--- config.mk ---
export PLATFORM = asap7
export DESIGN_NAME = imem_loader_flat
export DESIGN_NICKNAME = d
export VERILOG_FILES = /design/src/rtl/imem_loader_pkg.sv /design/src/rtl/imem_loader_if.sv /design/src/rtl/imem_loader_byte_packer.sv /design/src/rtl/imem_loader.sv /design/src/flat_wrapper.sv
export SDC_FILE = /design/constraint.sdc
export NUM_CORES = 1
export LEC_CHECK = 0
export BUFFER_PORTS_ARGS = -buffer_cell BUFx3_ASAP7_75t_R
export CAP_MARGIN = 20
export CORE_MARGIN = 1
export CORE_UTILIZATION = 27
export CORNER = TC
export DETAILED_ROUTE_END_ITERATION = 8
export GPL_TIMING_DRIVEN = 0
export PLACE_DENSITY = 0.56
export RECOVER_POWER = 25
export SYNTH_ARGS = -nofsm -noshare
export SYNTH_HDL_FRONTEND = slang
export SYNTH_SLANG_ARGS = --single-unit
--- constraint.sdc ---
# times in ps, capacitances in fF
create_clock -name clk -period 716 [get_ports clk]
set_input_delay 143.2 -clock clk [delete_from_list [all_inputs] [get_ports clk]]
set_output_delay 143.2 -clock clk [all_outputs]
set_load 2 [all_outputs]
--- src/rtl/imem_loader_pkg.sv ---
// Shared types and constants for the instruction-memory loader.
// The optional checksum tail is enabled by IMEM_LOADER_CHECKSUM_EN.
package imem_pkg;

  localparam int WORD_BYTES       = 4;
  localparam int IMEM_DEPTH_WORDS = 1024;
  localparam int ADDR_SHIFT       = 2;

  typedef enum logic [2:0] {
    ST_IDLE,
    ST_RECV,
    ST_WRITE,
    ST_CHECK,
    ST_FIN
  } state_t;

endpackage

--- src/rtl/imem_loader_if.sv ---
// Byte stream in, instruction-memory write port out.
// master = byte source / memory side, slave = loader.
interface imem_loader_if;
  logic        byte_valid;
  logic [7:0]  byte_data;
  logic        byte_ready;
  logic        mem_we;
  logic [31:0] mem_addr;
  logic [31:0] mem_wdata;

  modport master (
    output byte_valid, byte_data,
    input  byte_ready, mem_we, mem_addr, mem_wdata
  );

  modport slave (
    input  byte_valid, byte_data,
    output byte_ready, mem_we, mem_addr, mem_wdata
  );
endinterface

--- src/rtl/imem_loader_byte_packer.sv ---
// Packs four accepted bytes big-endian into one 32-bit word.
// Shared by the data words and the checksum tail.
module imem_byte_packer
  import imem_pkg::*;
(
  input  logic        clk,
  input  logic        reset,
  input  logic        clear,
  input  logic        accept,
  input  logic [7:0]  byte_in,
  output logic [31:0] word_next,
  output logic        word_full
);

  logic [1:0]  cnt_q, cnt_d;
  // Only the three leading bytes need storage; the fourth arrives with word_full.
  logic [23:0] shift_q, shift_d;

  always_comb begin
    cnt_d     = cnt_q;
    shift_d   = shift_q;
    word_next = {shift_q, byte_in};
    word_full = accept && (cnt_q == 2'(WORD_BYTES - 1));
    if (clear) begin
      cnt_d   = '0;
      shift_d = '0;
    end else if (accept) begin
      cnt_d   = cnt_q + 2'd1;
      shift_d = {shift_q[15:0], byte_in};
    end
  end

  always_ff @(posedge clk) begin
    if (reset) begin
      cnt_q   <= '0;
      shift_q <= '0;
    end else begin
      cnt_q   <= cnt_d;
      shift_q <= shift_d;
    end
  end

endmodule

--- src/rtl/imem_loader.sv ---
// Loads word_count big-endian words from a byte stream into instruction memory.
// Optional checksum tail compiled in with IMEM_LOADER_CHECKSUM_EN.
//
// state    | meaning
// IDLE     | waiting for start; request validated here
// RECV     | accepting the four bytes of the current word
// WRITE    | mem_we high for one cycle, index advances
// CHECK    | accepting the four checksum bytes (checksum build only)
// FIN      | done/error published, back to IDLE next cycle
module imem_loader
  import imem_pkg::*;
#(
  parameter int DEPTH_WORDS = IMEM_DEPTH_WORDS,
  parameter int CNT_W       = 11
) (
  input  logic             clk,
  input  logic             reset,
  input  logic             start,
  input  logic [CNT_W-1:0] word_count,
  imem_loader_if.slave     bus,
  output logic             busy,
  output logic             done,
  output logic             error
);

  localparam logic [CNT_W-1:0] DEPTH_C = CNT_W'(DEPTH_WORDS);

  state_t           state_q, state_d;
  logic [CNT_W-1:0] idx_q, idx_d, cnt_q, cnt_d, idx_inc;
  logic             mem_we_q, mem_we_d, busy_q, busy_d, done_q, done_d, error_q, error_d;
  logic [31:0]      mem_addr_q, mem_addr_d, mem_wdata_q, mem_wdata_d;
  logic             byte_ready, accept, pk_clear, pk_full;
  logic [31:0]      pk_word;
`ifdef IMEM_LOADER_CHECKSUM_EN
  logic [31:0]      sum_q, sum_d;
`endif

  imem_byte_packer u_packer (
    .clk       (clk),
    .reset     (reset),
    .clear     (pk_clear),
    .accept    (accept),
    .byte_in   (bus.byte_data),
    .word_next (pk_word),
    .word_full (pk_full)
  );

  always_comb begin
    state_d     = state_q;
    idx_d       = idx_q;
    cnt_d       = cnt_q;
    mem_we_d    = 1'b0;
    mem_addr_d  = mem_addr_q;
    mem_wdata_d = mem_wdata_q;
    busy_d      = busy_q;
    done_d      = done_q;
    error_d     = error_q;
    pk_clear    = 1'b0;
    idx_inc     = idx_q + CNT_W'(1);
    byte_ready  = (state_q == ST_RECV);
`ifdef IMEM_LOADER_CHECKSUM_EN
    sum_d       = sum_q;
    if (state_q == ST_CHECK) byte_ready = 1'b1;
`endif
    accept = bus.byte_valid && byte_ready;

    case (state_q)
      ST_IDLE: begin
        if (start) begin
          if (word_count == '0) begin
            done_d  = 1'b1;
            error_d = 1'b0;
            state_d = ST_FIN;
          end else if (word_count > DEPTH_C) begin
            done_d  = 1'b1;
            error_d = 1'b1;
            state_d = ST_FIN;
          end else begin
            done_d   = 1'b0;
            error_d  = 1'b0;
            busy_d   = 1'b1;
            idx_d    = '0;
            cnt_d    = word_count;
            pk_clear = 1'b1;
`ifdef IMEM_LOADER_CHECKSUM_EN
            sum_d    = '0;
`endif
            state_d  = ST_RECV;
          end
        end
      end
      ST_RECV: begin
        if (pk_full) begin
          mem_we_d    = 1'b1;
          mem_addr_d  = 32'(idx_q) << ADDR_SHIFT;
          mem_wdata_d = pk_word;
          state_d     = ST_WRITE;
        end
      end
      ST_WRITE: begin
        idx_d = idx_inc;
`ifdef IMEM_LOADER_CHECKSUM_EN
        sum_d = sum_q + mem_wdata_q;
`endif
        if (idx_inc == cnt_q) begin
`ifdef IMEM_LOADER_CHECKSUM_EN
          state_d = ST_CHECK;
`else
          busy_d  = 1'b0;
          done_d  = 1'b1;
          state_d = ST_FIN;
`endif
        end else begin
          state_d = ST_RECV;
        end
      end
`ifdef IMEM_LOADER_CHECKSUM_EN
      ST_CHECK: begin
        if (pk_full) begin
          error_d = (pk_word != sum_q);
          busy_d  = 1'b0;
          done_d  = 1'b1;
          state_d = ST_FIN;
        end
      end
`endif
      ST_FIN:  state_d = ST_IDLE;
      default: state_d = ST_IDLE;
    endcase
  end

  always_ff @(posedge clk) begin
    if (reset) begin
      state_q     <= ST_IDLE;
      idx_q       <= '0;
      cnt_q       <= '0;
      mem_we_q    <= 1'b0;
      mem_addr_q  <= '0;
      mem_wdata_q <= '0;
      busy_q      <= 1'b0;
      done_q      <= 1'b0;
      error_q     <= 1'b0;
`ifdef IMEM_LOADER_CHECKSUM_EN
      sum_q       <= '0;
`endif
    end else begin
      state_q     <= state_d;
      idx_q       <= idx_d;
      cnt_q       <= cnt_d;
      mem_we_q    <= mem_we_d;
      mem_addr_q  <= mem_addr_d;
      mem_wdata_q <= mem_wdata_d;
      busy_q      <= busy_d;
      done_q      <= done_d;
      error_q     <= error_d;
`ifdef IMEM_LOADER_CHECKSUM_EN
      sum_q       <= sum_d;
`endif
    end
  end

  assign bus.byte_ready = byte_ready;
  assign bus.mem_we     = mem_we_q;
  assign bus.mem_addr   = mem_addr_q;
  assign bus.mem_wdata  = mem_wdata_q;
  assign busy           = busy_q;
  assign done           = done_q;
  assign error          = error_q;

endmodule
--- src/flat_wrapper.sv ---
// flat-port wrapper written by rule: the top's interface ports become plain ports
module imem_loader_flat import imem_pkg::*;
#(
  parameter int DEPTH_WORDS = IMEM_DEPTH_WORDS,
  parameter int CNT_W       = 11
)
  (clk, reset, start, word_count, busy, done, error, bus_byte_valid, bus_byte_data, bus_byte_ready, bus_mem_we, bus_mem_addr, bus_mem_wdata);
  imem_loader_if bus_i ();
  input  logic clk;
  input  logic reset;
  input  logic start;
  input  logic [CNT_W-1:0] word_count;
  output logic busy;
  output logic done;
  output logic error;
  input wire logic [$bits(bus_i.byte_valid)-1:0] bus_byte_valid;
  input wire logic [$bits(bus_i.byte_data)-1:0] bus_byte_data;
  output wire logic [$bits(bus_i.byte_ready)-1:0] bus_byte_ready;
  output wire logic [$bits(bus_i.mem_we)-1:0] bus_mem_we;
  output wire logic [$bits(bus_i.mem_addr)-1:0] bus_mem_addr;
  output wire logic [$bits(bus_i.mem_wdata)-1:0] bus_mem_wdata;
  assign bus_i.byte_valid = bus_byte_valid;
  assign bus_i.byte_data = bus_byte_data;
  assign bus_byte_ready = bus_i.byte_ready;
  assign bus_mem_we = bus_i.mem_we;
  assign bus_mem_addr = bus_i.mem_addr;
  assign bus_mem_wdata = bus_i.mem_wdata;
  imem_loader #(.DEPTH_WORDS(DEPTH_WORDS), .CNT_W(CNT_W)) u_core (.clk(clk), .reset(reset), .start(start), .word_count(word_count), .bus(bus_i), .busy(busy), .done(done), .error(error));
endmodule
# --- After elaboration in Yosys (flattened, before gate mapping) ---
# Cells that the tools add are included.
# W data, S select, Z words.
op_classes:
  muxes: 26
  add_sub_neg: 2
  n_bitwise: 3
  reduce_logical: 14
  n_eq_ne: 9
  n_lt_le_gt_ge: 1
op_table:
  columns: ["op", "n"]
  rows:
  - ["$mux W11", 3]
  - ["$pmux W11 S2", 1]
  - ["$mux W3", 5]
  - ["$mux W1", 14]
  - ["$add A11 B1 Y11 const B", 1]
  - ["$eq A11 B11 Y1", 1]
  - ["$gt A11 B11 Y1 const B", 1]
  - ["$logic_not A11 Y1", 1]
  - ["$pmux W3 S3", 1]
  - ["$reduce_and A4 Y1", 2]
  - ["$ne A2 B2 Y1 const B", 3]
  - ["$reduce_and A2 Y1", 3]
  - ["$reduce_and A5 Y1", 1]
  - ["$ne A2 B1 Y1 const B", 2]
  - ["$pmux W1 S2", 2]
  - ["$reduce_or A2 Y1", 2]
  - ["$eq A3 B1 Y1 const B", 1]
  - ["$eq A3 B2 Y1 const B", 1]
  - ["$logic_not A3 Y1", 1]
  - ["$not A1 Y1", 3]
  - ["$reduce_and A3 Y1", 1]
  - ["$add A2 B1 Y2 const B", 1]
  - ["$eq A2 B2 Y1 const B", 1]
  - ["$logic_and A1 B1 Y1", 2]
  - ["$reduce_bool A2 Y1", 1]
totals:
  out_inout_bits: 69
  word_cells: 66
  register_bits: 98
  inputBits: 23

# --- Depth between registers and ports, before layout ---
# Gate-level depths: netlist (run 1).
logic_depth:
  ltp_word: 6
  ltp_mapped: 8
  ltp_nobuf: 6

# --- By module ---
# A second synthesis (run 1) with hierarchy kept.
hier_totals:
  hier_cells: 526
  area_unflattened_um2: 66.543
by_module_without_submodules:
  columns: ["module", "cells_each", "instances", "area_per_inst_um2", "seq_area_each_um2"]
  rows:
  - ["imem_loader", 403, 1, 50.403, 20.995]
  - ["imem_byte_packer", 123, 1, 16.140, 7.582]

# --- Worst setup path after synthesis (run 1) ---
# OpenSTA, ideal clock, no wires.
synth_path:
  path_kind: "input port to flip-flop"
  start: "in word_count[3]"
  end: "reg u_core.u_packer.shift_q[0]"
  setup_ps: 20.1
  t_arrival_ps: 365.2
  t_required_ps: 695.9
  stages: 7
  path_slack_ps: 330.7
  n_path_buf: 1
  cell_sequence: "OR4x1 NOR3x1 XNOR2x2 NAND2x1 AND2x2 BUFx2 OA211x2"
synth_between:
  elab_chain_cells: 6
  elab_cells_between_ends: 7
  cone_classes: "order compare: 1; mux: 4; reduce/logical: 2"
synth_lines:
  columns: ["element", "line", "text"]
  rows:
  - ["start, declared", "flat_wrapper.sv:12", "input logic [CNT_W-1:0] word_count;"]
  - ["$gt A11 B11 Y1", "imem_loader.sv:74", "end else if (word_count > DEPTH_C) begin"]
  - ["$mux W1", "imem_loader.sv:74", null]
  - ["$mux W1 *", "imem_loader.sv:70", "if (word_count == '0) begin"]
  - ["$mux W1 *", "imem_loader.sv:69", "if (start) begin"]
  - ["$mux W1 *", "imem_loader.sv:67", "case (state_q)"]
  - ["$reduce_or A2 Y1 (no line) *", null, null]
  - ["end signal, assigned", "imem_loader_byte_packer.sv:39", "shift_q <= shift_d;"]
  - ["end, declared", "imem_loader_byte_packer.sv:17", "logic [23:0] shift_q, shift_d;"]
# Mark *: on every way between the ends. The rest lies on a longest branch, timed or not.
# A chain may end at the register's enable or synchronous reset.

# --- Final worst setup path (run 1) ---
layout_path:
  start: "reg u_core.state_q[1]"
  end: "out bus_byte_ready"
layout_between:
  elab_chain_cells: 1
layout_lines:
  columns: ["element", "line", "text"]
  rows:
  - ["start, declared", "imem_loader.sv:28", "state_t state_q, state_d;"]
  - ["start signal, assigned", "imem_loader.sv:147", "state_q <= state_d;"]
  - ["$eq A3 B1 Y1", "imem_loader.sv:60", "byte_ready = (state_q == ST_RECV);"]
  - ["end, declared", "flat_wrapper.sv:18", "output wire logic [$bits(bus_i.byte_ready)-1:0] bus_byte_ready;"]
# No other way between the ends.

==> impl_metrics.toml, run 1 <==
[power]
power_uw = 315
ir_drop_v = 0.00144
p_per_area_mw_per_mm2 = 3960
leakage_nw = 81.1

[clock_tree]
cts_sinks = 98
clk_path_buf_depth = 2
cts_tree = "done"
ctsResizeCount = 0
cts_buffers = 9
cts_root_buffer = "BUFx4"
clock_latency_ps = 69
cts_setup_buffers = 0
ctsHoldBuffers = 0
clk_pin_slew_ps = 32
htreeDepth = 3

[detailed_routing]
wl_per_cell_microns = 1.94
ant_nets = 0
drt-pass1-iter-count = 4
wirelength_mm = 1.44
vias = 4666
drt_iter0_drc = 95
via_per_inst = 6.30
drcViolationCount = 0

[placed_design]
place_area_sq_um = 76.8
placed_cells = 725
gp_congestion = 0.542
dpl.hpwl_mm = 1.13
io_buffers = 70

[timing]
hold_viol = 0
rsz0062_at_grt = "false"
fmax_mhz = 2680
fin_setup_tns_ps = 0
min_period_over_period_pct = 52.1
slew_viol_final = 0
slew-limit-headroom_pct = 80.1
layout_min_cycle_time_ps = 373
tightest_slew_ps = 63.5
setup_viol = 0
finClkSkew_ps = 6.33

[global_route]
grt_overflow = 0
grt_pass1_vias = 4246
grt_pass1_wl_mm = 2.20
grt_max_degree = 19
track_usage_pct = 5.47

[finish]
finalNonFillerCells = 741
area_growth_pct = 19.5
antennaDiodeCount = 0
drive_above_1_share_pct = 44.8
fin_area_sq_um = 79.5
final_common_cell = "DFFHQNx1"
nets = 645
fin_util_pct = 33.0
mostFrequentLayoutCells = "DFFHQNx1 (98), OA211x2 (83), INVx1 (82)"
n_fill_cell = 1151

[synthesis]
synth_comb_area_leader = "simple AND/OR/NAND/NOR gates"
synthCells = 521
synth_top_area_share_pct = 43.0
async_flop_share_pct = 0
syn_area_sq_um = 66.5
synth.area.top_cells = "DFFHQNx1 (43%), OA211x2 (15%), NAND2x1 (8.9%), INVx1 (5.3%), BUFx2 (5.0%)"
syn_area_per_cell_sq_um = 0.128
synth-compound-area-share_pct = 19.7
synth-seq-cells = 98
synth_top_area_cell = "DFFHQNx1"
synth_fa_ha_area_share_pct = 0
synth_ff_type = "DFFHQNx1"
synth_cell_types = 33
yosysSeqAreaShare_pct = 43.0
synth-xor-area-share_pct = 4.14
ys_warn_count = 1
synth-simple-area-share_pct = 20.9

[floorplan]
fp.coreArea_sq_um = 241
rows = 57
die_width_microns = 17.7
die_h_microns = 17.7
io_pins = 92
initial_utilization_pct = 27.6
dieArea_sq_um = 313

[critical_path]
worstSetupPathType = "reg -> out"
critPathMaxFanout = 8
startpoint_type = "flip-flop"
worstPathRequired_ps = 573
r2r-start = "u_core.idx_q[3]$_SDFFE_PP0P_"
arrival_ps = 230
cp-end-kind = "output pin"
crit_start = "u_core.state_q[1]$_SDFFE_PP0P_"

[worst_hold_path]
holdCritPathClass = "reg -> reg"
hold_start = "u_core.busy$_SDFFE_PP0P_"

[status]
status = "completed"

[job]
max_cap_viol_count = 0
-- sequential cells by signal, summed over array words and instances, names as in the netlist --
register	cells
u_core.done	1
u_core.idx_q	11
u_core.error	1
u_core.u_packer.shift_q	24
u_core.bus.mem_wdata	32
u_core.cnt_q	11
u_core.bus.mem_we	1
u_core.u_packer.cnt_q	2
u_core.busy	1
u_core.bus.mem_addr	11
u_core.state_q	3
-- metal layers --
metal | GRT usage, % | vias to the layer above | routed length, microns
M1 | - | 1872 | -
M2 | 12.2 | 2509 | 613
M3 | 11.0 | 225 | 693
M4 | 2.12 | 58 | 94
M5 | 1.22 | 2 | 37
M6 | 0 | 0 | 0
M7 | 0 | - | 0
-- critical path, cell delays in order (launching register included) --
cell and delay (ps):
DFFHQNx1 55, BUFx2 33, AND3x1 29, BUFx2 23, BUFx3 21
-- cell families (layout without fill, tap and decap cells) --
group	after synthesis	count (layout)
other cells	1	21
flops	98	98
buf+inv	139	225
simple gates	152	152
compound gates	114	114
xor+xnor	17	17
-- per-stage QoR --
| step | setup slack [ps] | hold slack, ps |
|---|---|---|
| after floorplan | 331 | 56.7 |
| after global placement | 283 | 59.0 |
| after detailed placement | 282 | 59.0 |
| after CTS | 343 | 59.9 |
| after global routing | 334 | 64.2 |
| final | 343 | 59.1 |
-- path summary, 6_finish.rpt --
path	to	slack [ps]	cells past startpoint
worst min register to register	u_core.busy$_SDFFE_PP0P_	59	1
worst max register to register	u_core.done$_SDFFE_PP0P_	375	7
worst max-delay path	bus_byte_ready	343	4
worst min-delay path	u_core.busy$_SDFFE_PP0P_	59	1
-- area by class of cell --
class	count	area, sq um	area share [%]
inverter	82	3.59	4.51
sequential	98	28.6	36.0
tap	114	3.32	4.18
timing repair buffer	70	6.11	7.69
tie	21	0.919	1.16
clock buffer	11	1.47	1.85
buffer	57	4.49	5.65
multi-input combinational	283	29.7	37.4
clock inverter	5	1.24	1.56
-- where the power goes --
group	leakage [nW]	internal, mW	switching, mW
logic	56.8	0.0185	0.0181
clock network	2.70	0.0448	0.0630
registers	21.6	0.167	0.00335
-- cell usage after synthesis (all sizes together), types with 7 or more instances --
| library cell | instances |
|---|---|
| OR2 | 22 |
| OA211 | 83 |
| BUF | 57 |
| AND3 | 7 |
| NOR2 | 9 |
| AND2 | 7 |
| NAND2 | 68 |
| XNOR2 | 14 |
| AO21 | 10 |
| OR4 | 10 |
| OR3 | 19 |
| DFFHQN | 98 |
| INV | 82 |
(Power assumes the default switching activity.)
==> inputs of run 2 (changes only) <==
Settings changed: PLACE_DENSITY 0.56 to 0.58.
Clock period 716 ps to 335 ps, I/O delays scaled along.
==> run 2 against run 1 <==
Design area is 0.40% higher. Die area stayed put. Largest power group unchanged. Power is 120% higher. Clock-buffer cell count is 1 higher. Sequential share of layout area is 0.13 points lower. Cell count is 1.5% higher. Register-to-register slack worse by 370 ps. Core utilization is 0.13 points higher. Routed wire length is 1.3% lower. Worst setup slack worse by 340 ps.
==> impl_metrics.toml, run 2 (same netlist as run 1, synthesis figures left out) <==
[timing]
layout_min_cycle_time_ps = 328
fin_hold_ws_ps = 6.91
min_period_over_period_pct = 97.8
worst_slack_ps = 7.36
finClkSkew_ps = 5.22
slew_viol_final = 0
rsz0062_at_grt = "false"
fin_setup_tns_ps = 0
slew-limit-headroom_pct = 79.4
setup_viol = 0
tightest_slew_ps = 65.9
hold_viol = 0
fmax_mhz = 3050

[critical_path]
cp-end-kind = "flip-flop"
worstPathRequired_ps = 391
arrival_ps = 384
worstSetupPathType = "reg -> reg"
startpoint_type = "flip-flop"
critPathMaxFanout = 9

[floorplan]
die_width_microns = 17.7
initial_utilization_pct = 27.6
fp.coreArea_sq_um = 241
dieArea_sq_um = 313
die_h_microns = 17.7
io_pins = 92
rows = 57

[worst_hold_path]
holdCritPathClass = "in -> reg"

[detailed_routing]
wirelength_mm = 1.42
via_per_inst = 6.10
drt-pass1-iter-count = 4
drcViolationCount = 0
wl_per_cell_microns = 1.89
ant_nets = 0
drt_iter0_drc = 65
vias = 4588

[finish]
largest_reg_flops = 32
area_growth_pct = 20.0
nets = 657
antennaDiodeCount = 0
mostFrequentLayoutCells = "DFFHQNx1 (97), OA211x2 (83), BUFx2 (82)"
fin_area_sq_um = 79.8
drive_above_1_share_pct = 46.1
final_common_cell = "DFFHQNx1"

[clock_tree]
clk_path_buf_depth = 2
htreeDepth = 3
ctsHoldBuffers = 0
clock_latency_ps = 67
clk_pin_slew_ps = 30
cts_buffers = 9
cts_root_buffer = "BUFx4"
cts_sinks = 98
cts_tree = "done"

[placed_design]
dpl.hpwl_mm = 1.08
pre_cts_ws_ps = -23.7
io_buffers = 70
gp_congestion = 0.547
place_area_sq_um = 76.8

[job]
max_cap_viol_count = 0

[global_route]
grt_max_degree = 17
grt_overflow = 0
grt_pass1_wl_mm = 2.14
track_usage_pct = 5.42
grt_pass1_vias = 3986

[power]
p_per_area_mw_per_mm2 = 8570
ir_drop_v = 0.00332
power_uw = 684
leakage_nw = 81.9

[status]
status = "completed"
==> run 2: changes by cell type in the layout (fill, tap and decap cells not counted), sizes merged <==
cell	delta
BUF	+13
CKINVDC	-2
==> run 2: timing repair <==
action                                  in CTS  in global routing
setup buffers                                0                 12
gates resized for setup                      0                  2
endpoints found under the setup margin       0                  2
==> run 2: per-layer routing <==
metal	track usage [%]	vias to the layer above	share of wire, %	wire (microns)
M1	-	1896	-	-
M2	13.3	2431	46	653
M3	10.0	208	45	641
M4	2.01	53	6.0	85
M5	1.27	0	2.7	39
M6	0	0	0	0
M7	0	-	0	0
==> run 2: stage by stage <==
stage | std cells | util (%)
finish | 752 | 33.1
global route | 752 | 33.1
CTS | 740 | 32.9
detailed placement | 725 | 31.9
global placement | 725 | 31.9
floorplan | 541 | -
==> run 2: worst paths after layout <==
path	startpoint	to	slack, ps	cells after the start
max	u_core.idx_q[5]$_SDFFE_PP0P_	u_core.done$_SDFFE_PP0P_	7	7
min	reset	u_core.state_q[0]$_SDFFE_PP0P_	7	2
max reg2reg	u_core.idx_q[5]$_SDFFE_PP0P_	u_core.done$_SDFFE_PP0P_	7	7
min reg2reg	u_core.busy$_SDFFE_PP0P_	u_core.busy$_SDFFE_PP0P_	60	1
==> run 2: worst max-delay path, stage by stage (launching register included) <==
cell      delay, ps
DFFHQNx1         52
BUFx3            29
OR4x1            57
OR3x2            47
XNOR2x1          15
AND5x1           47
AND4x2           43
OA21x2           25
==> run 2: cell type report <==
type,count,area [sq um]
Inverter,82,3.60
Timing Repair Buffer,82,6.66
Fill cell,1163,161
Sequential cell,98,28.6
Tie cell,21,0.919
Clock inverter,3,0.496
Multi-Input combinational cell,283,29.7
Buffer,57,4.53
Tap cell,114,3.32
Clock buffer,12,1.91
==> run 2: report_power, final <==
group          total (mW)  internal, mW  switching, mW
sequential          0.364         0.357        0.00709
clock               0.241         0.119          0.122
combinational      0.0783        0.0393         0.0390
total               0.684         0.515          0.168
==> inputs of run 3 (changes only) <==
Settings changed: CTS_BUF_LIST set to BUFx8_ASAP7_75t_R BUFx16f_ASAP7_75t_R.
==> run 3 against run 2 <==
Clock skew is 1.5 ps lower. Register-to-register slack hardly changed. First-iteration DRC count is 9.2% lower. Global-route usage hardly changed. Critical path type unchanged. Critical endpoint unchanged.
==> impl_metrics.toml, run 3 (same netlist as run 1, synthesis figures left out) <==
[status]
status = "completed"

[timing]
layout_min_cycle_time_ps = 328
tightest_slew_ps = 65.4
worst_slack_ps = 7.21
slew_viol_final = 0
slew-limit-headroom_pct = 79.6
fmax_mhz = 3050
finClkSkew_ps = 3.67
min_period_over_period_pct = 97.8
hold_viol = 0
setup_viol = 0
rsz0062_at_grt = "false"

[power]
power_uw = 717
leakage_nw = 81.5
p_per_area_mw_per_mm2 = 8980
ir_drop_v = 0.00318

[finish]
area_growth_pct = 20.0
multi_input_area_sq_um = 29.7
mostFrequentLayoutCells = "DFFHQNx1 (97), OA211x2 (83), BUFx2 (82)"
nets = 652
largest_reg_flops = 32
regArea_sq_um = 28.6
drive_above_1_share_pct = 45.7
n_fill_cell = 1143
antennaDiodeCount = 0
final_common_cell = "DFFHQNx1"

[placed_design]
dpl.hpwl_mm = 1.08
io_buffers = 70
pre_cts_ws_ps = -23.7
gp_congestion = 0.547

[detailed_routing]
dr_wl_m3_microns = 640
wirelength_mm = 1.42
vias = 4516
drt_iter0_drc = 59
m2_length_microns = 656
wl_per_cell_microns = 1.90
drcViolationCount = 0
ant_nets = 0
drt-pass1-iter-count = 4
wl_m4_microns = 84
via_per_inst = 6.05

[critical_path]
max_stage_delay_ps = 53
worstSetupPathType = "reg -> reg"
r2r_cells = 8
arrival_ps = 372
worstPathRequired_ps = 379
crit_chain = "BUFx6f -> OR4x1 -> BUFx6f -> OR4x2 -> XNOR2x1 -> AND4x2 -> AND4x2 -> OA21x2"
startpoint_type = "flip-flop"
cp.depth = 8
critical_path_buf_inv_count = 2
critPathMaxFanout = 10
critPathTopFamily = "simple AND/OR/NAND/NOR gates"
cp-end-kind = "flip-flop"
crit_slowest_cell = "DFFHQNx1"

[clock_tree]
cts_sinks = 98
cts_root_buffer = "BUFx8"
cts_buffers = 9
cts_tree = "done"
clock_latency_ps = 56
clk_pin_slew_ps = 19
ctsHoldBuffers = 0
clk_path_buf_depth = 2
htreeDepth = 3

[floorplan]
initial_utilization_pct = 27.6
die_width_microns = 17.7
dieArea_sq_um = 313
io_pins = 92
fp.coreArea_sq_um = 241
die_h_microns = 17.7
rows = 57

[global_route]
track_usage_pct = 5.42
grt_pass1_wl_mm = 2.14
grt_overflow = 0
grt_max_degree = 17
grt_pass1_vias = 3993

[worst_hold_path]
holdCritPathClass = "in -> reg"
holdPathStages = 2

[job]
max_cap_viol_count = 0
==> run 3: worst paths after layout <==
kind | startpoint | endpoint | slack (ps)
setup / recovery | u_core.idx_q[1]$_SDFFE_PP0P_ | u_core.done$_SDFFE_PP0P_ | 7
hold / removal | reset | u_core.state_q[0]$_SDFFE_PP0P_ | 21
setup reg to reg | u_core.idx_q[1]$_SDFFE_PP0P_ | u_core.done$_SDFFE_PP0P_ | 7
hold reg to reg | u_core.busy$_SDFFE_PP0P_ | u_core.busy$_SDFFE_PP0P_ | 60
==> run 3: per-stage QoR <==
step	utilization, %	cell area, sq um	instances	hold WS [ps]	setup TNS [ps]
2_1_floorplan	-	67.4	541	56.7	0
3_3_place_gp	31.9	76.8	725	62.0	-415
3_5_place_dp	31.9	76.8	725	59.8	-445
4_1_cts	33.1	79.7	740	19.9	0
5_1_grt	33.1	79.8	747	19.6	0
6_report	33.1	79.8	747	21.4	0
==> run 3: repair_timing <==
| action | in CTS | in global routing |
|---|---|---|
| resized for setup | 0 | 1 |
| setup endpoints to repair | 0 | 2 |
| setup buffers | 0 | 7 |
| endpoints found under the hold margin | 0 | 0 |
==> run 3: area by class of cell <==
class | count | share of cell area, %
sequential | 98 | 35.8
inverter | 82 | 4.51
buffer | 57 | 5.65
clock inverter | 3 | 0.621
tie | 21 | 1.15
tap | 114 | 4.17
clock buffer | 12 | 3.00
timing repair buffer | 77 | 7.80
multi-input combinational | 283 | 37.3
==> run 3: worst reg2reg max path: stages, from the launching register on <==
cell	delay [ps]
DFFHQNx1	53
BUFx6f	25
OR4x1	40
BUFx6f	25
OR4x2	54
XNOR2x1	16
AND4x2	37
AND4x2	42
OA21x2	25
==> run 3: metal layers <==
| metal | track usage, % | vias up | part of all wire [%] |
|---|---|---|---|
| M7 | 0 | - | 0 |
| M6 | 0 | 0 | 0 |
| M5 | 1.27 | 0 | 2.7 |
| M4 | 2.04 | 51 | 5.9 |
| M3 | 9.95 | 189 | 45 |
| M2 | 13.3 | 2390 | 46 |
| M1 | - | 1886 | - |
==> run 3: power breakdown <==
part	switching (mW)	total [mW]	internal (mW)
combinational	0.0389	0.0782	0.0393
clock	0.125	0.272	0.147
sequential	0.00711	0.366	0.359
total	0.171	0.717	0.546
